===== src/rtl/cpu_defs.sv =====
// Shared CSR addresses, timer config layout and ESTAT.IS bit positions.
// Latency: n/a (definitions only).
// Backpressure: n/a.
package cpu_defs;

    localparam int TIMER_WID = 32;

    localparam logic [13:0] CSR_TID   = 14'h040;
    localparam logic [13:0] CSR_TCFG  = 14'h041;
    localparam logic [13:0] CSR_TVAL  = 14'h042;
    localparam logic [13:0] CSR_TICLR = 14'h044;

    typedef struct packed {
        logic [TIMER_WID-3:0] initval;
        logic                 periodic;
        logic                 en;
    } tcfg_t;

    localparam int IS_SWI_LSB = 0;
    localparam int IS_HWI_LSB = 2;
    localparam int IS_TI      = 11;
    localparam int IS_IPI     = 12;
    localparam int IS_WID     = 13;

endpackage


===== src/rtl/intr_sync.sv =====
// Multi-flop synchronizer for asynchronous interrupt lines.
// Latency: STAGES cycles from input change to q.
// Backpressure: none; level lines are sampled every cycle.
module intr_sync #(
    parameter int STAGES = 2,
    parameter int WID    = 9
) (
    input  logic           clk,
    input  logic           rst_n,
    input  logic [WID-1:0] d,
    output logic [WID-1:0] q
);

    logic [WID-1:0] stg_q [STAGES];

    always_ff @(posedge clk or negedge rst_n) begin
        if (!rst_n) begin
            for (int i = 0; i < STAGES; i++) begin
                stg_q[i] <= '0;
            end
        end else begin
            stg_q[0] <= d;
            for (int i = 1; i < STAGES; i++) begin
                stg_q[i] <= stg_q[i-1];
            end
        end
    end

    assign q = stg_q[STAGES-1];

endmodule


===== src/rtl/csr_timer_intr_ctrl.sv =====
// Constant-timer CSRs, TI/HWI/IPI status sources and interrupt request handshake.
// Latency: timeout->intr_req 2 cycles; hwi_in->intr_req HWI_SYNC+1 cycles.
// Backpressure: intr_req held until intr_ack or until the pending condition goes away.
module csr_timer_intr_ctrl #(
    parameter int          TIMER_WID = 32,
    parameter logic [31:0] TID_RST   = 32'h0,
    parameter int          HWI_SYNC  = 2
) (
    input  logic        clk,
    input  logic        rst_n,
    input  logic [13:0] csr_addr,
    input  logic        csr_we,
    input  logic [31:0] csr_wr_data,
    output logic [31:0] csr_rd_data,
    input  logic [7:0]  hwi_in,
    input  logic        ipi_in,
    input  logic        crmd_ie,
    input  logic [12:0] ecfg_lie,
    input  logic [1:0]  estat_swi,
    output logic        is_ti,
    output logic [7:0]  is_hwi,
    output logic        is_ipi,
    output logic        intr_req,
    input  logic        intr_ack
);
    import cpu_defs::*;

    typedef enum logic [1:0] {ST_IDLE, ST_REQ, ST_HOLD} hs_state_e;

    logic [31:0]          tid_q;
    logic [TIMER_WID-3:0] initval_q;
    logic                 periodic_q;
    logic                 en_q;
    logic [TIMER_WID-1:0] tval_q;
    logic                 timer_active_q;
    logic                 is_ti_q;
    hs_state_e            state_q;
    logic                 intr_req_q;

    logic                 tid_we;
    logic                 tcfg_we;
    logic                 ticlr_we;
    logic                 timeout;
    logic                 pending;
    logic [IS_WID-1:0]    is_vec;
    logic [8:0]           sync_q;

    assign tid_we   = csr_we && (csr_addr == CSR_TID);
    assign tcfg_we  = csr_we && (csr_addr == CSR_TCFG);
    assign ticlr_we = csr_we && (csr_addr == CSR_TICLR);
    assign timeout  = timer_active_q && (tval_q == '0);

    always_ff @(posedge clk or negedge rst_n) begin
        if (!rst_n) begin
            tid_q <= TID_RST;
        end else if (tid_we) begin
            tid_q <= csr_wr_data;
        end
    end

    // A TCFG write overrides a same-cycle reload or freeze.
    always_ff @(posedge clk or negedge rst_n) begin
        if (!rst_n) begin
            initval_q      <= '0;
            periodic_q     <= 1'b0;
            en_q           <= 1'b0;
            tval_q         <= '0;
            timer_active_q <= 1'b0;
        end else if (tcfg_we) begin
            initval_q      <= csr_wr_data[TIMER_WID-1:2];
            periodic_q     <= csr_wr_data[1];
            en_q           <= csr_wr_data[0];
            tval_q         <= {csr_wr_data[TIMER_WID-1:2], 2'b00};
            timer_active_q <= csr_wr_data[0];
        end else if (timer_active_q) begin
            if (tval_q != '0) begin
                tval_q <= tval_q - TIMER_WID'(1);
            end else if (periodic_q) begin
                tval_q <= {initval_q, 2'b00};
            end else begin
                tval_q         <= '1;
                timer_active_q <= 1'b0;
            end
        end
    end

    // Set beats clear when a timeout and a TICLR write coincide.
    always_ff @(posedge clk or negedge rst_n) begin
        if (!rst_n) begin
            is_ti_q <= 1'b0;
        end else if (timeout) begin
            is_ti_q <= 1'b1;
        end else if (ticlr_we && csr_wr_data[0]) begin
            is_ti_q <= 1'b0;
        end
    end

    always_comb begin
        csr_rd_data = '0;
        case (csr_addr)
            CSR_TID:  csr_rd_data = tid_q;
            CSR_TCFG: csr_rd_data[TIMER_WID-1:0] = {initval_q, periodic_q, en_q};
            CSR_TVAL: csr_rd_data[TIMER_WID-1:0] = tval_q;
            default:  csr_rd_data = '0;
        endcase
    end

    intr_sync #(
        .STAGES (HWI_SYNC),
        .WID    (9)
    ) u_intr_sync (
        .clk   (clk),
        .rst_n (rst_n),
        .d     ({ipi_in, hwi_in}),
        .q     (sync_q)
    );

    assign is_hwi = sync_q[7:0];
    assign is_ipi = sync_q[8];
    assign is_ti  = is_ti_q;

    always_comb begin
        is_vec                   = '0;
        is_vec[IS_SWI_LSB +: 2]  = estat_swi;
        is_vec[IS_HWI_LSB +: 8]  = is_hwi;
        is_vec[IS_TI]            = is_ti_q;
        is_vec[IS_IPI]           = is_ipi;
    end

    assign pending = crmd_ie && |(is_vec & ecfg_lie);

    // HOLD gives the exception stage's CRMD.IE clear one cycle to land.
    always_ff @(posedge clk or negedge rst_n) begin
        if (!rst_n) begin
            state_q    <= ST_IDLE;
            intr_req_q <= 1'b0;
        end else begin
            case (state_q)
                ST_IDLE: begin
                    if (pending) begin
                        state_q    <= ST_REQ;
                        intr_req_q <= 1'b1;
                    end
                end
                ST_REQ: begin
                    if (intr_ack) begin
                        state_q    <= ST_HOLD;
                        intr_req_q <= 1'b0;
                    end else if (!pending) begin
                        state_q    <= ST_IDLE;
                        intr_req_q <= 1'b0;
                    end
                end
                ST_HOLD: begin
                    state_q    <= ST_IDLE;
                    intr_req_q <= 1'b0;
                end
                default: begin
                    state_q    <= ST_IDLE;
                    intr_req_q <= 1'b0;
                end
            endcase
        end
    end

    assign intr_req = intr_req_q;

endmodule


===== config.mk =====
export PLATFORM = ihp-sg13g2
export DESIGN_NAME = csr_timer_intr_ctrl
export DESIGN_NICKNAME = d
export VERILOG_FILES = /design/src/rtl/cpu_defs.sv /design/src/rtl/intr_sync.sv /design/src/rtl/csr_timer_intr_ctrl.sv
export SDC_FILE = /design/constraint.sdc
export NUM_CORES = 1
export LEC_CHECK = 0
export BUFFER_PORTS_ARGS = -buffer_cell sg13g2_buf_2
export CAP_MARGIN = 20
export CORE_ASPECT_RATIO = 1.4
export CORE_MARGIN = 18
export CORE_UTILIZATION = 50
export DETAILED_ROUTE_END_ITERATION = 7
export PLACE_DENSITY = 0.77
export SLEW_MARGIN = 20
export SYNTH_ARGS = -nofsm -noshare
export SYNTH_HDL_FRONTEND = slang
export SYNTH_SLANG_ARGS = --single-unit
export TNS_END_PERCENT = 10

===== constraint.sdc =====
create_clock -name clk -period 1.2 [get_ports clk]
set_input_delay 0.18 -clock clk [delete_from_list [all_inputs] [get_ports clk]]
set_output_delay 0.18 -clock clk [all_outputs]
set_load 0.1 [all_outputs]

===== ihp-sg13g2_excerpts/config.mk =====
# From ihp-sg13g2/config.mk (excerpt)
# A value set with ?= is a default, which the design's own settings replace.
export DONT_USE_CELLS += \
sg13g2_lgcp_1 \
sg13g2_sighold \
sg13g2_slgcp_1 \
sg13g2_dfrbp_2
export CORE_MARGIN ?= 17.5
export PLACE_DENSITY ?= 0.65
export MIN_ROUTING_LAYER    ?= Metal2
export MAX_ROUTING_LAYER    ?= Metal5

===== ihp-sg13g2_excerpts/tech.lef =====
# From ihp-sg13g2/lef/sg13g2_tech.lef (excerpt)
LAYER Metal1
  TYPE ROUTING ;
  DIRECTION HORIZONTAL ;
  PITCH 0.42 ;
  WIDTH 0.16 ;
END Metal1
LAYER Metal2
  TYPE ROUTING ;
  DIRECTION VERTICAL ;
  PITCH 0.48 ;
  WIDTH 0.20 ;
END Metal2
LAYER Metal3
  TYPE ROUTING ;
  DIRECTION HORIZONTAL ;
  PITCH 0.42 ;
  WIDTH 0.20 ;
END Metal3
LAYER Metal4
  TYPE ROUTING ;
  DIRECTION VERTICAL ;
  PITCH 0.48 ;
  WIDTH 0.20 ;
END Metal4
LAYER Metal5
  TYPE ROUTING ;
  DIRECTION HORIZONTAL ;
  PITCH 0.42 ;
  WIDTH 0.20 ;
END Metal5
# From ihp-sg13g2/lef/sg13g2_stdcell.lef (excerpt)
SITE CoreSite
  CLASS CORE ;
  SIZE 0.48 BY 3.78 ;
END CoreSite

===== ihp-sg13g2_excerpts/setRC.tcl =====
# From ihp-sg13g2/setRC.tcl (excerpt)
# kohm/um and pF/um, for estimates until the routed wires are extracted.
set_layer_rc -layer Metal2 -resistance 2.53519E-03 -capacitance 1.69121E-04
set_layer_rc -layer Metal3 -resistance 1.54329E-03 -capacitance 1.82832E-04
set_layer_rc -layer Metal4 -resistance 6.31424E-04 -capacitance 1.66454E-04
set_layer_rc -layer Metal5 -resistance 6.84051E-04 -capacitance 8.57431E-05
set_wire_rc -signal -resistance 2.07259E-03 -capacitance 1.73072E-04
set_wire_rc -clock -resistance 2.48603E-03 -capacitance 1.44812E-04

===== ihp-sg13g2_excerpts/cells.lib =====
/* Parts of the Liberty data used for synthesis and timing (excerpt, values as in the source). It
   holds, for a selection of cell families, the type with the most instances after synthesis of the
   first run. Some cells of the worst setup path after synthesis of the first run are included. Some
   of that path's arcs have their delay table, with only the index points near the path's slews and
   loads. Other cells, attributes and tables are omitted. */
/* ihp-sg13g2/lib/sg13g2_stdcell_typ_1p20V_25C.lib */
library (sg13g2_stdcell_typ_1p20V_25C) {
  delay_model : table_lookup;
  capacitive_load_unit (1,pf);
  leakage_power_unit : "1pW";
  time_unit : "1ns";
  voltage_unit : "1V";
  nom_temperature : 25;
  nom_voltage : 1.2;
  operating_conditions (sg13g2_stdcell_typ_1p20V_25C) {
    process : 1;
    temperature : 25;
    voltage : 1.2;
  }
  lu_table_template (TIMING_DELAY_7x7ds1) {
    variable_1 : input_net_transition;
    variable_2 : total_output_net_capacitance;
  }
  cell (sg13g2_a22oi_1) {
    area : 10.8486;
    cell_leakage_power : 138.865;
    pin (Y) {
      direction : "output";
      function : "!((A1*A2)+(B1*B2))";
      max_capacitance : 0.3;
    }
    pin (A1) {
      direction : "input";
      capacitance : 0.00310361;
      rise_capacitance : 0.00308057;
      fall_capacitance : 0.00312665;
    }
    pin (A2) {
      direction : "input";
      capacitance : 0.00309569;
      rise_capacitance : 0.00314706;
      fall_capacitance : 0.00304433;
    }
    pin (B1) {
      direction : "input";
      capacitance : 0.00303787;
      rise_capacitance : 0.00317505;
      fall_capacitance : 0.0029007;
    }
    pin (B2) {
      direction : "input";
      capacitance : 0.00301539;
      rise_capacitance : 0.00307879;
      fall_capacitance : 0.002952;
    }
  }
  cell (sg13g2_and4_1) {
    area : 14.5152;
    pin (X) {
      direction : "output";
      function : "(A*B*C*D)";
      max_capacitance : 0.3;
      timing () {
        related_pin : "C";
        timing_sense : positive_unate;
        timing_type : combinational;
        cell_rise (TIMING_DELAY_7x7ds1) {
          index_1 ("0.0966, 0.174, 0.3294");
          index_2 ("0.001, 0.0234, 0.039");
          values ( \
            "0.163985, 0.247489, 0.292928", \
            "0.185561, 0.270213, 0.315775", \
            "0.219531, 0.307341, 0.353256" \
          );
        }
      }
    }
    pin (A) {
      direction : "input";
      capacitance : 0.00236977;
      rise_capacitance : 0.0023564;
      fall_capacitance : 0.00238314;
    }
    pin (B) {
      direction : "input";
      capacitance : 0.00249579;
      rise_capacitance : 0.00253026;
      fall_capacitance : 0.00246131;
    }
    pin (C) {
      direction : "input";
      capacitance : 0.00249119;
      rise_capacitance : 0.00253497;
      fall_capacitance : 0.00244741;
    }
    pin (D) {
      direction : "input";
      capacitance : 0.00249915;
      rise_capacitance : 0.00255237;
      fall_capacitance : 0.00244592;
    }
  }
  cell (sg13g2_buf_1) {
    area : 7.2576;
    pin (X) {
      direction : "output";
      function : "A";
      max_capacitance : 0.3;
      timing () {
        related_pin : "A";
        timing_sense : positive_unate;
        timing_type : combinational;
        cell_fall (TIMING_DELAY_7x7ds1) {
          index_1 ("0.0186, 0.0966, 0.174");
          index_2 ("0.001, 0.0234, 0.039");
          values ( \
            "0.0526983, 0.107891, 0.142774", \
            "0.0854813, 0.142136, 0.177085", \
            "0.105421, 0.163464, 0.198522" \
          );
        }
      }
    }
    pin (A) {
      direction : "input";
      capacitance : 0.00226339;
      rise_capacitance : 0.00229273;
      fall_capacitance : 0.00223405;
    }
  }
  cell (sg13g2_dfrbpq_1) {
    area : 48.9888;
    cell_leakage_power : 510.516;
    pin (Q) {
      direction : "output";
      function : "IQ";
      max_capacitance : 0.3;
    }
    pin (CLK) {
      direction : "input";
      capacitance : 0.00276968;
      rise_capacitance : 0.00296935;
      fall_capacitance : 0.00253673;
    }
    pin (D) {
      direction : "input";
      capacitance : 0.00141962;
      rise_capacitance : 0.00140953;
      fall_capacitance : 0.00142972;
    }
    pin (RESET_B) {
      direction : "input";
      capacitance : 0.00508666;
      rise_capacitance : 0.00509659;
      fall_capacitance : 0.00507838;
    }
    ff (IQ,IQN) {
      clear : "RESET_B'";
      clocked_on : "CLK";
      next_state : "D";
    }
  }
  cell (sg13g2_mux2_1) {
    area : 18.144;
    cell_leakage_power : 246.339;
    pin (X) {
      direction : "output";
      function : "(!S*A0)+(S*A1)";
      max_capacitance : 0.3;
    }
    pin (A0) {
      direction : "input";
      capacitance : 0.00278055;
      rise_capacitance : 0.00282301;
      fall_capacitance : 0.00273808;
    }
    pin (A1) {
      direction : "input";
      capacitance : 0.00288461;
      rise_capacitance : 0.0029269;
      fall_capacitance : 0.00284232;
    }
    pin (S) {
      direction : "input";
      capacitance : 0.00505031;
      rise_capacitance : 0.00509659;
      fall_capacitance : 0.00500403;
    }
  }
  cell (sg13g2_nand2b_1) {
    area : 9.072;
    pin (Y) {
      direction : "output";
      function : "!(!A_N*B)";
      max_capacitance : 0.3;
      timing () {
        related_pin : "B";
        timing_sense : negative_unate;
        timing_type : combinational;
        cell_fall (TIMING_DELAY_7x7ds1) {
          index_1 ("0.0186, 0.0966");
          index_2 ("0.001, 0.0234, 0.039");
          values ( \
            "0.0378554, 0.132506, 0.196462", \
            "0.0611691, 0.167966, 0.232847" \
          );
        }
      }
    }
    pin (A_N) {
      direction : "input";
      capacitance : 0.00224218;
      rise_capacitance : 0.0022721;
      fall_capacitance : 0.00221226;
    }
    pin (B) {
      direction : "input";
      capacitance : 0.00302537;
      rise_capacitance : 0.00314371;
      fall_capacitance : 0.00290704;
    }
  }
  cell (sg13g2_nor2_1) {
    area : 7.2576;
    cell_leakage_power : 82.9235;
    pin (Y) {
      direction : "output";
      function : "!(A+B)";
      max_capacitance : 0.3;
      timing () {
        related_pin : "A";
        timing_sense : negative_unate;
        timing_type : combinational;
        cell_rise (TIMING_DELAY_7x7ds1) {
          index_1 ("0.0186, 0.0966, 0.174, 0.3294");
          index_2 ("0.0648, 0.108");
          values ( \
            "0.410879, 0.65908", \
            "0.442904, 0.691418", \
            "0.471306, 0.720053", \
            "0.528871, 0.778382" \
          );
        }
      }
    }
    pin (A) {
      direction : "input";
      capacitance : 0.00304068;
      rise_capacitance : 0.00301218;
      fall_capacitance : 0.00306918;
    }
    pin (B) {
      direction : "input";
      capacitance : 0.00291906;
      rise_capacitance : 0.00299277;
      fall_capacitance : 0.00284534;
    }
  }
  cell (sg13g2_o21ai_1) {
    area : 9.072;
    cell_leakage_power : 126.64;
    pin (Y) {
      direction : "output";
      function : "!((A1+A2)*B1)";
      max_capacitance : 0.3;
    }
    pin (A1) {
      direction : "input";
      capacitance : 0.00337155;
      rise_capacitance : 0.00346418;
      fall_capacitance : 0.00327892;
    }
    pin (A2) {
      direction : "input";
      capacitance : 0.0033406;
      rise_capacitance : 0.00352754;
      fall_capacitance : 0.00315366;
    }
    pin (B1) {
      direction : "input";
      capacitance : 0.00320963;
      rise_capacitance : 0.00329962;
      fall_capacitance : 0.00311964;
    }
  }
}

; ---- After elaboration in Yosys (flattened, before gate mapping)
; Cells that the tools add are included.
[totals]
regBits = 119
input_bits = 75
out_inout_bits = 43
[op_classes]
add_sub_neg = 1
eq_ne = 7
n_mux = 19
bitwise_logic = 1
reduce_logical = 13
[op_table]
columns = operator, n
row1 = $mux W32, 4
row2 = $pmux W32 S3, 1
row3 = $eq A14 B7 Y1 const B, 4
row4 = $logic_not A32 Y1, 1
row5 = $reduce_bool A32 Y1, 1
row6 = $sub A32 B1 Y32 const B, 1
row7 = $and A13 B13 Y13, 1
row8 = $reduce_or A13 Y1, 1
row9 = $mux W1, 9
row10 = $logic_and A1 B1 Y1, 6
row11 = $mux W2, 3
row12 = $pmux W2 S2, 1
row13 = $reduce_bool A2 Y1, 2
row14 = $ne A3 B3 Y1 const B, 1
row15 = $eq A2 B1 Y1 const B, 1
row16 = $logic_not A2 Y1, 1
row17 = $ne A2 B2 Y1 const B, 1
row18 = $pmux W1 S2, 1
row19 = $reduce_and A2 Y1, 1

; ---- Longest topological paths before layout
; Gate-level depths: netlist of the first run.
[depth]
depth_word = 6
mapped_depth = 9
depth_no_buf = 6

; ---- By module
; A second synthesis of the first run with hierarchy kept.
[hier_totals]
hier_cells = 609
area_unflattened_um2 = 11027.9
[modules_own_cells]
columns = mod, n_inst, cells_per_inst, area_each_um2, seq_area_each_um2
row1 = csr_timer_intr_ctrl, 1, 582, 10080.8, 4898.9
row2 = intr_sync, 1, 27, 947.1, 881.8

; ---- Worst setup path before layout of the first run
; No wires, ideal clock.
[synth_timing]
path_type = input-to-output
startpoint = in csr_addr[10]
endpoint = out csr_rd_data[10]
arrival_ns = 1.512
required_ns = 1.020
path_slack_ns = -0.492
stages = 6
path_buffers = 2
cell_sequence = nor4_2 and4_1 nand2b_1 buf_1 buf_1 nor2_1
[synth_via]
elab_chain_cells = 2
word_cells_on_any_way = 4
classes_between = eq/ne (3) / mux (1)
[synth_lines]
columns = element, line
row1 = "start, declared", csr_timer_intr_ctrl.sv:11  ; input logic [13:0] csr_addr,
row2 = $eq A14 B7 Y1, csr_timer_intr_ctrl.sv:100  ; case (csr_addr)
row3 = $pmux W32 S3 (*), csr_timer_intr_ctrl.sv:100
row4 = "end, declared", csr_timer_intr_ctrl.sv:14  ; output logic [31:0] csr_rd_data,
; Mark *: on every way between the ends. The rest lies on a longest branch, timed or not.

; ---- Final worst setup path of the first run
[layout_timing]
startpoint = reg tval_q[2]
endpoint = reg tval_q[19]
[layout_via]
elab_chain_cells = 4
word_cells_on_any_way = 5
classes_between = add/sub (1) / mux (3) / reduce/logical (1)
[layout_lines]
columns = element, line
row1 = "start, declared", csr_timer_intr_ctrl.sv:34  ; logic [TIMER_WID-1:0] tval_q;
row2 = "start signal, assigned", csr_timer_intr_ctrl.sv:73  ; tval_q <= {csr_wr_data[TIMER_WID-1:2], 2'b00};
row3 = "start signal, assigned", csr_timer_intr_ctrl.sv:77  ; tval_q <= tval_q - TIMER_WID'(1);
row4 = "start signal, assigned", csr_timer_intr_ctrl.sv:79  ; tval_q <= {initval_q, 2'b00};
row5 = $sub A32 B1 Y32 / $reduce_bool A32 Y1 (equally long branches), "csr_timer_intr_ctrl.sv:77, csr_timer_intr_ctrl.sv:76"
row6 = $mux W32 (*), csr_timer_intr_ctrl.sv:76  ; if (tval_q != '0) begin
row7 = $mux W32 (*), csr_timer_intr_ctrl.sv:75  ; end else if (timer_active_q) begin
row8 = $mux W32 (*), csr_timer_intr_ctrl.sv:69  ; end else if (tcfg_we) begin
; Mark *: on every way between the ends. The rest lies on a longest branch, timed or not. The select of a mux whose other input is x is not followed.
; A chain may end at the register's enable or synchronous reset.

; ---- Use of the excerpt's cells after synthesis of the first run
[synth_cell_usage]
columns = cell, n, total_area_um2
row1 = dfrbpq_1, 118, 5780.7
row2 = mux2_1, 84, 1524.1
row3 = o21ai_1, 55, 499.0
row4 = nor2_1, 52, 377.4
row5 = a22oi_1, 48, 520.7
row6 = buf_1, 32, 232.2
row7 = nand2b_1, 17, 154.2
row8 = and4_1, 4, 58.1
row9 = types not in the excerpt (27), 213, 2209.9
row10 = total, 623, 11356.3

; ---- Worst setup path after synthesis of the first run, arc by arc
; No wires, ideal clock.
[synth_launch]
path_type = input-to-output
input_arrival_ns = 0.1800
[synth_path_arcs]
columns = cell, arc, edges, input_transition_ns, output_load_pF, cell_delay_ns
row1 = nor4_2, A->Y, fall->rise, 0.0000, 0.0112, 0.1660
row2 = and4_1, C->X, rise->rise, 0.1537, 0.0118, 0.2207
row3 = nand2b_1, B->Y, rise->fall, 0.0736, 0.0022, 0.0600
row4 = buf_1, A->X, fall->fall, 0.0340, 0.0161, 0.0966
row5 = buf_1, A->X, fall->fall, 0.0588, 0.0307, 0.1418
row6 = nor2_1, A->Y, fall->rise, 0.1018, 0.1000, 0.6473
[synth_capture]
arrival_ns = 1.5124
required_ns = 1.0200
path_slack_ns = -0.4924

==> summary.txt, run 1 <==
Detailed routing
  • Initial drt markers: 600
  • Drt first pass iters: 5
  • # DRC: 0
  • Via count: 6,650
  • WL/cell: 33.3 um
  • Total Wirelength: 31.9 mm
  • Vias per cell: 6.94
  • Antenna Violating Nets Remaining: 0

Yosys
  • Syn avg cell area: 18.2 um^2
  • Post-Syn Nets: 698
  • Synth top cells by count: dfrbpq_1, mux2_1, o21ai_1
  • Syn Inst Count: 623
  • Seq cells post-synth: 118
  • Seq/Total Area, Yosys: 50.9%
  • Post-synth top area share: 50.9%
  • Post-Syn Area: 0.0114 mm^2
  • Synth unique cells: 35
  • Synth warnings: 1
  • Most frequent cell after synthesis: dfrbpq_1
  • Primary FF master, synth: dfrbpq_1
  • Synth top area cells: dfrbpq_1, mux2_1, a22oi_1
  • Cell type with the largest total area after synthesis: dfrbpq_1

Worst setup path
  • Reg2reg setup slack: -0.28 ns
  • CP Cell Sequence: nor4_2, buf_2, nand4_1, buf_2, or3_1, buf_4, buf_2, o21ai_1, o21ai_1
  • CP max stage delay: 0.20 ns
  • Cell mode on critical path: buf_2
  • WS Path Type: reg -> reg
  • Critical path launch point type: flop
  • Worst Path Buf+Inv: 4
  • CP Data Required Time: 1.44 ns
  • Worst path slowest cell: dfrbpq_1
  • Setup crit end kind: flop
  • R2R depth: 9
  • Worst-path maximum fanout: 5
  • Critical path data arrival time: 1.72 ns
  • WP depth: 9
  • CP top delay family: simple AND/OR/NAND/NOR gates

Place
  • Final GP Congestion: 0.494
  • Placed instance area: 0.0150 mm^2
  • DP HPWL: 21.6 mm
  • # port buffers: 116

CTS
  • Clk pin slew, worst setup/hold paths: 0.02 ns
  • CTS tree: done
  • H-tree depth: 5
  • Worst-Skew Late Latency: 0.37 ns
  • Cts bufs inserted: 49
  • Root Buffer: buf_8
  • Clock Sinks: 118
  • Max Root-Sink Buffers: 3

Layout
  • Final core occ: 78.0%
  • Antenna cells: 0
  • Layout area overhead: 51.4%
  • Share of layout cells above drive strength 1: 33.4%
  • Cell area after layout: 0.0172 mm^2
  • Nets: 1,025

Global route
  • Total GRT Usage: 11.9%
  • Largest net degree at the start of global routing: 17
  • Vias in the first global route: 6,260
  • Initial antenna violation count: 0
  • GRT overflow: 0
  • First-pass GRT wire length: 46.8 mm

STA
  • RSZ-0062 raised after global routing: true
  • Clk_skew: 0.00586 ns
  • Relative slew slack: 90.1%
  • Count of final hold-check violations: 0
  • Fin crit share: 124%
  • Slew Limit Fails: 0
  • Final Worst Setup Slack: -0.283 ns
  • Maximum clock rate: 674 MHz
  • Worst-margin pin slew: 0.247 ns
  • Min cycle time layout: 1.48 ns
  • Max-fanout violation count: 1
  • Final setup viols: 66

Flow run
  • Max cap viols: 0

Outcome
  • Status: complete, but fails checks
  • Failing checks: max-fanout violations, negative setup slack

Pwr
  • Internal power: 9.43 mW
  • LEAKAGE: 523 nW
  • Switching share of total power: 16.5%
  • VDD IR max: 0.0229 V
  • P per Cell Area: 657 mW/mm^2
  • Sequential power share: 46.5%
  • P_sw: 1.87 mW
  • Clock power share: 49.1%
  • Logic pwr share: 4.4%

Min path
  • Hold Crit Depth: 3
  • Hold crit path type: in -> reg

Die
  • Die Width: 163 um
  • Row count: 46
  • Io pins: 118
  • Die Height: 214 um
  • Die area: 0.0350 mm^2
  • Tap Cells: 0
  • Starting Density: 51.5%
  • Core area: 0.0220 mm^2
==> through the flow <==
| stage | TNS (ns) | hold slack, ns | power [mW] | instances | setup WS [ns] |
|---|---|---|---|---|---|
| floorplan | -4.86 | 0.184 | 5.46 | 623 | -0.118 |
| finish | -11.99 | 0.0105 | 11.3 | 958 | -0.283 |
| CTS | -8.18 | 0.00120 | 11.3 | 950 | -0.170 |
| detailed placement | -21.17 | 0.185 | 5.72 | 868 | -0.375 |
| global route | -18.50 | -0.00129 | 11.5 | 958 | -0.388 |
| global placement | -15.90 | 0.185 | 5.70 | 867 | -0.219 |
==> final timing paths <==
check / endpoint / startpoint
setup / recovery: tval_q[19] / tval_q[2]
hold / removal: tval_q[9] / csr_wr_data[9]
setup reg to reg: tval_q[19] / tval_q[2]
hold reg to reg: u_intr_sync.q[5] / u_intr_sync.stg_q[14]
max in group asynchronous: tid_q[26] / rst_n
min in group asynchronous: state_q[1] / rst_n
==> worst reg2reg max path: cells and delay by family (launching register included) <==
family,cells,stage delay (ns)
and+or+nand+nor,3,0.50
DFF,1,0.20
AOI/OAI and AO/OA,2,0.19
buffers and inverters,4,0.47
==> cell usage in the layout (no fill, tap or decap), drive strengths merged <==
cell         netlist  routed
nor2b              3       3
nor2              53      53
a221oi             2       2
or3                5       5
dlygate4sd3        0      20
a22oi             48      48
dfrbpq           118     118
a21o               2       2
xnor2              8       8
o21ai             55      55
nand3b             7       7
buf               53     358
nor4              21      21
or2                9       9
inv               28      38
nor3              26      26
and4               4       4
and3               3       3
nand2b            17      17
nand2             37      37
nand3              8       8
mux2              85      85
and2               3       3
a21oi             18      18
or4                2       2
nand4              7       7
xor2               1       1
==> sequential cells by signal, indices dropped and copies added (netlist names) <==
register,cells
en_q,1
initval_q,30
is_ti,1
periodic_q,1
state_q,2
tid_q,32
timer_active_q,1
tval_q,32
u_intr_sync.q,9
u_intr_sync.stg_q,9
==> routing by layer <==
layer   wire length (um)  global-route usage (%)
Metal5                37                       0
Metal3             12400                    15.9
Metal2             15900                    32.3
Metal4              3600                    1.35
==> power groups by stage <==
stage / registers, mW / logic [mW] / clock network (mW)
finish: 5.25 / 0.491 / 5.55
global route: 5.25 / 0.516 / 5.76
CTS: 5.25 / 0.469 / 5.54
detailed placement: 5.29 / 0.427 / 0
global placement: 5.29 / 0.415 / 0
floorplan: 5.31 / 0.156 / 0
==> repair_timing <==
action                     in CTS  in global routing
setup buffers                   7                  4
resized for setup              27                 31
pin swaps                      26                 20
setup endpoints to repair      70                 81
hold buffers                   16                  4
hold endpoints to repair       18                  4
==> area by class of cell <==
cell class              count  area (um^2)
repair buffers            329         4620
fillers                   703         4840
flip-flops and latches    118         5780
multi-input cells         424         5080
clock buffers              49         1500
inverters                  28          152
clock inverters            10         54.4
==> kinds of logic after synthesis <==
family	count (synthesis)	share of synthesized area, %
xor+xnor	9	1.15
mux	85	13.6
flops	118	50.9
compound gates	125	10.9
simple gates	205	16.9
buf+inv	81	6.52
(Power assumes the default switching activity.)
==> inputs of run 2 (changes only) <==
==> constraint.sdc (replaced) <==
create_clock -name clk -period 1.2 [get_ports clk]
set_input_delay 0.06 -clock clk [delete_from_list [all_inputs] [get_ports clk]]
set_output_delay 0.06 -clock clk [all_outputs]
set_load 0.1 [all_outputs]
==> run 2 against run 1 <==
Net effect: the run still ends with max-fanout violations, negative setup slack unresolved; count of clock-buffer cells in the layout unchanged; non-clock buffer count up 4; global-route usage down 0.25 points; critical path type unchanged; critical endpoint is now tval_q[21]; largest cell class unchanged; largest power group unchanged.
==> summary.txt, run 2 (synthesized netlist as in run 1, its figures left out) <==
Place
  • DP HPWL: 20.9 mm (was 21.6 mm)
  • Final GP Congestion: 0.511 (was 0.494)
  • # port buffers: 116 (unchanged)
  • Placed insts: 844 (was 868)

Pwr
  • P per Cell Area: 661 mW/mm^2 (was 657 mW/mm^2)
  • Total Power: 11.4 mW (was 11.3 mW)
  • LEAKAGE: 519 nW (was 523 nW)
  • VDD IR max: 0.0170 V (was 0.0229 V)

Worst setup path
  • Setup crit end kind: flop (unchanged)
  • Critical path launch point type: flop (unchanged)
  • Worst-path maximum fanout: 5 (unchanged)
  • Critical path data arrival time: 1.73 ns (was 1.72 ns)
  • Crit. Startpoint: tval_q[17] (was tval_q[2])
  • CP Data Required Time: 1.41 ns (was 1.44 ns)
  • WS Path Type: reg -> reg (unchanged)
  • Critical R2R Launch: tval_q[17] (was tval_q[2])

CTS
  • H-tree depth: 5 (unchanged)
  • Clk pin slew, worst setup/hold paths: 0.03 ns (was 0.02 ns)
  • Clock Sinks: 118 (unchanged)
  • Max Root-Sink Buffers: 3 (unchanged)
  • CTS tree: done (unchanged)
  • Worst-Skew Late Latency: 0.37 ns (about the same)
  • Cts bufs inserted: 49 (unchanged)
  • Root Buffer: buf_8 (unchanged)

Global route
  • Initial antenna violation count: 0 (unchanged)
  • GRT overflow: 0 (unchanged)
  • GR Util Metal3: 16.1% (was 15.9%)
  • Largest net degree at the start of global routing: 17 (unchanged)
  • Metal2 layer usage reported by global route: 31.2% (was 32.3%)
  • Total GRT Usage: 11.6% (was 11.9%)
  • GRT busiest layer: Metal2 (unchanged)
  • Vias in the first global route: 6,208 (was 6,260)
  • GR Util Metal4: 0.966% (was 1.35%)
  • First-pass GRT wire length: 46.0 mm (was 46.8 mm)

Die
  • Io pins: 118 (unchanged)
  • Die Width: 163 um (unchanged)
  • Tap Cells: 0 (unchanged)
  • Starting Density: 51.5% (unchanged)
  • Row count: 46 (unchanged)
  • Die Height: 214 um (unchanged)
  • Core area: 0.0220 mm^2 (unchanged)
  • Die area: 0.0350 mm^2 (unchanged)

Min path
  • Hold crit path type: in -> reg (unchanged)
  • Min-delay src: csr_addr[0] (was csr_wr_data[9])

Detailed routing
  • Vias per cell: 6.95 (was 6.94)
  • Antenna Violating Nets Remaining: 0 (unchanged)
  • Initial drt markers: 531 (was 600)
  • Via count: 6,690 (was 6,650)
  • WL/cell: 34.7 um (was 33.3 um)
  • # DRC: 0 (unchanged)
  • Drt first pass iters: 4 (was 5)
  • Total Wirelength: 33.3 mm (was 31.9 mm)

STA
  • Final Worst Setup Slack: -0.324 ns (was -0.283 ns)
  • Maximum clock rate: 656 MHz (was 674 MHz)
  • Min cycle time layout: 1.52 ns (was 1.48 ns)
  • Max-fanout violation count: 1 (unchanged)
  • Relative slew slack: 89.7% (was 90.1%)
  • Worst-margin pin slew: 0.259 ns (was 0.247 ns)
  • Sum Neg Setup Slack: -10.72 ns (was -11.99 ns)
  • RSZ-0062 raised after global routing: true (unchanged)
  • Slew Limit Fails: 0 (unchanged)
  • Fin crit share: 127% (was 124%)
  • Hold Slack: 0.0599 ns (was 0.0105 ns)
  • Final setup viols: 67 (was 66)
  • Clk_skew: 0.00801 ns (was 0.00586 ns)
  • Count of final hold-check violations: 0 (unchanged)

Outcome
  • Status: complete, but fails checks (unchanged)
  • Failing checks: max-fanout violations, negative setup slack (unchanged)

Layout
  • Layout area overhead: 51.6% (was 51.4%)
  • Commonest cells after routing, fill and taps aside: buf_2, dfrbpq_1, buf_1, mux2_1, o21ai_1 (was buf_2, dfrbpq_1, buf_1, mux2_1, buf_8)
  • Largest regs: tid_q (32), tval_q (32), initval_q (30) (unchanged)
  • Antenna cells: 0 (unchanged)
  • Nets: 1,029 (was 1,025)
  • Share of layout cells above drive strength 1: 30.8% (was 33.4%)
  • Final Non-Filler Cells: 962 (was 958)
  • Final core occ: 78.2% (was 78.0%)
  • Commonest non-fill, non-tap cell in the layout: buf_2 (unchanged)

Flow run
  • Max cap viols: 0 (unchanged)
## run 2: changes by cell type in the layout (fill, tap and decap cells not counted), sizes merged
| cell | delta |
|---|---|
| buf | -20 |
| dlygate4sd3 | +24 |
## run 2: per-layer routing
layer | wire length [um] | vias up
Metal5 | 45 | -
Metal4 | 4090 | 13
Metal3 | 12700 | 555
Metal2 | 16500 | 3136
Metal1 | - | 2986
## run 2: path summary, 6_finish.rpt
check / slack (ns) / end / cells past startpoint
max reg2reg: -0.32 / tval_q[21] / 9
min: 0.06 / is_ti / 4
min reg2reg: 0.19 / u_intr_sync.q[5] / 0
max in group asynchronous: 0.79 / tid_q[15] / 3
max: -0.32 / tval_q[21] / 9
min in group asynchronous: 0.10 / tval_q[25] / 2
## run 2: area by class of cell
class	count	area (um^2)
repair buffers	333	4640
clock inverters	10	54.4
inverters	28	152
clock buffers	49	1500
fillers	702	4810
flip-flops and latches	118	5790
multi-input cells	424	5080
## run 2: through the flow
step / setup WS [ns] / instance area [um^2]
final: -0.324 / 17200
after global routing: -0.363 / 17200
after CTS: -0.139 / 17000
after detailed placement: -0.246 / 14500
after global placement: -0.185 / 14500
after floorplan: -0.252 / 11400
## run 2: worst max-delay path, stage by stage, from the launching register on
cell and delay [ns]:
dfrbpq_2 0.18, nor4_2 0.19, buf_1 0.11, buf_1 0.07
and2_2 0.13, buf_1 0.10, nand2_1 0.10, nor3_1 0.20
xnor2_1 0.12, o21ai_1 0.16
## run 2: power breakdown
| group | internal, mW | switching, mW |
|---|---|---|
| sequential | 5.24 | 0.0128 |
| combinational | 0.229 | 0.274 |
| clock | 3.97 | 1.66 |
## run 2: repair_timing
action / 4_1_cts / 5_1_grt
hold buffers: 44 / 0
endpoints found under the setup margin: 66 / 67
pin swaps: 16 / 33
resized for setup: 45 / 24
setup buffers: 4 / 11
endpoints found under the hold margin: 103 / 0
==> inputs of run 3 (changes only) <==
--- a/config.mk
+++ b/config.mk
@@ -7,13 +7,15 @@
 export LEC_CHECK = 0
 export BUFFER_PORTS_ARGS = -buffer_cell sg13g2_buf_2
 export CAP_MARGIN = 20
+export CELL_PAD_IN_SITES_DETAIL_PLACEMENT = 1
+export CELL_PAD_IN_SITES_GLOBAL_PLACEMENT = 1
 export CORE_ASPECT_RATIO = 1.4
 export CORE_MARGIN = 18
-export CORE_UTILIZATION = 50
+export CORE_UTILIZATION = 41
 export DETAILED_ROUTE_END_ITERATION = 7
-export PLACE_DENSITY = 0.77
+export GPL_TIMING_DRIVEN = 0
+export PLACE_DENSITY_LB_ADDON = 0.1
 export SLEW_MARGIN = 20
 export SYNTH_ARGS = -nofsm -noshare
 export SYNTH_HDL_FRONTEND = slang
 export SYNTH_SLANG_ARGS = --single-unit
-export TNS_END_PERCENT = 10
==> run 3 against run 2 <==
Net effect: the run still ends with max-fanout violations, negative setup slack unresolved; flip-flop and latch count unchanged; non-clock buffer count shrank 25; register-to-register slack lost 0.03 ns; sequential power is essentially flat; count of clock-buffer cells in the layout unchanged; combinational power increased by 3%; sequential share of layout area rose by 0.85 points; global-route usage down 0.64 points; clock power barely moved; wire length up 2.4%; utilization fell by 16 points; die area grew 18%; largest cell class unchanged; largest power group unchanged.
==> summary.txt, run 3 (synthesized netlist as in run 1, its figures left out) <==
Outcome
  • Status: complete, but fails checks (unchanged)
  • Failing checks: max-fanout violations, negative setup slack (unchanged)

Worst setup path
  • Worst path slowest cell: or3_1 (was nor3_1)
  • Reg2reg setup slack: -0.35 ns (was -0.32 ns)
  • Critical R2R Launch: tval_q[0] (was tval_q[17])
  • Worst-path maximum fanout: 8 (was 5)
  • CP Cell Sequence: nor4_2, buf_2, nand4_1, buf_2, or3_1, buf_16, buf_16, buf_16, buf_8, nor3_2, o21ai_1 (was nor4_2, buf_1, buf_1, and2_2, buf_1, nand2_1, nor3_1, xnor2_1, o21ai_1)
  • CP max stage delay: 0.22 ns (was 0.20 ns)
  • Critical path launch point type: flop (unchanged)
  • WS Path Type: reg -> reg (unchanged)
  • Setup crit end kind: flop (unchanged)
  • CP Data Required Time: 1.45 ns (was 1.41 ns)
  • WP depth: 11 (was 9)
  • R2R depth: 11 (was 9)
  • Worst Path Buf+Inv: 6 (was 3)
  • Critical path data arrival time: 1.80 ns (was 1.73 ns)
  • Cell mode on critical path: buf_16 (was buf_1)
  • RR Endpoint: tval_q[18] (was tval_q[21])
  • CP top delay family: buffers and inverters (was simple AND/OR/NAND/NOR gates)

Layout
  • FF/Latch Area: 0.00580 mm^2 (was 0.00579 mm^2)
  • Commonest non-fill, non-tap cell in the layout: dfrbpq_1 (was buf_2)
  • Nets: 1,004 (was 1,029)
  • Layout area overhead: 48.4% (was 51.6%)
  • # fillers: 1,594 (was 702)
  • Largest regs: tid_q (32), tval_q (32), initval_q (30) (unchanged)
  • Antenna cells: 0 (unchanged)
  • Cell area after layout: 0.0169 mm^2 (was 0.0172 mm^2)
  • Commonest cells after routing, fill and taps aside: dfrbpq_1, buf_2, buf_8, mux2_1, buf_1 (was buf_2, dfrbpq_1, buf_1, mux2_1, o21ai_1)
  • Area taken by multi-input logic gates: 0.00513 mm^2 (was 0.00508 mm^2)
  • Share of layout cells above drive strength 1: 33.5% (was 30.8%)
  • Final Non-Filler Cells: 937 (was 962)

Die
  • Die Width: 177 um (was 163 um)
  • Die Height: 233 um (was 214 um)
  • Io pins: 118 (unchanged)
  • Row count: 51 (was 46)
  • Core area: 0.0270 mm^2 (was 0.0220 mm^2)
  • Tap Cells: 0 (unchanged)
  • Starting Density: 42.0% (was 51.5%)
  • Die area: 0.0412 mm^2 (was 0.0350 mm^2)

Place
  • DP HPWL: 24.7 mm (was 20.9 mm)
  • Final GP Congestion: 0.493 (was 0.511)
  • Placed instance area: 0.0128 mm^2 (was 0.0145 mm^2)
  • Placed insts: 788 (was 844)
  • # port buffers: 114 (was 116)

Global route
  • First-pass GRT wire length: 49.9 mm (was 46.0 mm)
  • Largest net degree at the start of global routing: 17 (unchanged)
  • Total GRT Usage: 11.0% (was 11.6%)
  • Vias in the first global route: 6,401 (was 6,208)
  • Initial antenna violation count: 0 (unchanged)
  • GRT overflow: 0 (unchanged)

CTS
  • Clock Sinks: 118 (unchanged)
  • CTS tree: done (unchanged)
  • Worst-Skew Late Latency: 0.37 ns (about the same)
  • H-tree depth: 5 (unchanged)
  • Max Root-Sink Buffers: 3 (unchanged)
  • Cts bufs inserted: 49 (unchanged)
  • Root Buffer: buf_8 (unchanged)
  • Clk pin slew, worst setup/hold paths: 0.03 ns (about the same)

Pwr
  • VDD IR max: 0.0151 V (was 0.0170 V)
  • P per Cell Area: 676 mW/mm^2 (was 661 mW/mm^2)
  • LEAKAGE: 715 nW (was 519 nW)

STA
  • Min cycle time layout: 1.55 ns (was 1.52 ns)
  • Maximum clock rate: 644 MHz (was 656 MHz)
  • Worst-margin pin slew: 0.363 ns (was 0.259 ns)
  • Clk_skew: 0.0137 ns (was 0.00801 ns)
  • Sum Neg Setup Slack: -8.80 ns (was -10.72 ns)
  • RSZ-0062 raised after global routing: true (unchanged)
  • Slew Limit Fails: 0 (unchanged)
  • Final Worst Setup Slack: -0.352 ns (was -0.324 ns)
  • Count of final hold-check violations: 0 (unchanged)
  • Fin crit share: 129% (was 127%)
  • Final setup viols: 40 (was 67)
  • Relative slew slack: 85.5% (was 89.7%)
  • Max-fanout violation count: 1 (unchanged)

Flow run
  • Max cap viols: 0 (unchanged)

Detailed routing
  • Drt first pass iters: 5 (was 4)
  • Vias per cell: 6.49 (was 6.95)
  • # DRC: 0 (unchanged)
  • Antenna Violating Nets Remaining: 0 (unchanged)
  • Via count: 6,078 (was 6,690)
  • Initial drt markers: 393 (was 531)
  • WL/cell: 36.4 um (was 34.7 um)
  • Total Wirelength: 34.1 mm (was 33.3 mm)

Min path
  • Hold Path Sink: is_ti (unchanged)
  • Hold Crit Depth: 4 (unchanged)
  • Hold crit path type: in -> reg (unchanged)
  • Min-delay src: csr_addr[0] (unchanged)
==> run 3: worst max-delay path by stage <==
stage            startpoint               end  slack, ns
2_1_floorplan  csr_addr[10]   csr_rd_data[10]      -0.25
5_1_grt           tval_q[0]        tval_q[18]      -0.40
3_5_place_dp   csr_addr[10]        tval_q[30]      -1.00
4_1_cts          tval_q[15]         tval_q[6]      -0.27
3_3_place_gp          rst_n  u_intr_sync.q[1]      -0.62
6_report          tval_q[0]        tval_q[18]      -0.35
==> run 3: worst reg2reg max path: stages, from the launching register on <==
cell      delay [ns]
dfrbpq_2        0.21
nor4_2          0.14
buf_2           0.13
nand4_1         0.12
buf_2           0.12
or3_1           0.22
buf_16          0.11
buf_16          0.07
buf_16          0.08
buf_8           0.07
nor3_2          0.09
o21ai_1         0.08
==> run 3: layout make-up <==
cell class | count | area share (%)
flip-flops and latches | 118 | 34.4
multi-input cells | 424 | 30.4
repair buffers | 260 | 20.9
clock buffers | 49 | 8.93
plain buffers | 48 | 4.09
inverters | 28 | 0.904
clock inverters | 10 | 0.323
==> run 3: power breakdown <==
part / internal (mW) / switching [mW]
clock network: 3.97 / 1.65
registers: 5.24 / 0.0119
logic: 0.239 / 0.281
total: 9.45 / 1.94
==> run 3: metal layers <==
| metal | wire, um | track usage [%] |
|---|---|---|
| Metal5 | 25 | 0 |
| Metal4 | 1600 | 0.932 |
| Metal3 | 13800 | 15.8 |
| Metal2 | 18700 | 28.7 |
==> run 3: stage by stage <==
step                hold slack (ns)  util (%)  power [mW]  setup WS (ns)
finish                       0.0549      62.4        11.4         -0.352
global route                 0.0454      62.4        11.6         -0.400
CTS                          0.0224      60.5        11.4         -0.268
detailed placement            0.152      47.4        5.69          -1.00
global placement              0.152      46.0        5.66         -0.616
floorplan                    0.0922         -        5.46         -0.252
==> run 3: what timing repair did <==
action                                  in CTS  in global routing
endpoints found under the setup margin     118                106
resized for setup                          176                 55
pin swaps                                   41                 39
hold buffers                                44                  0
endpoints found under the hold margin      106                  0
setup buffers                               35                 19
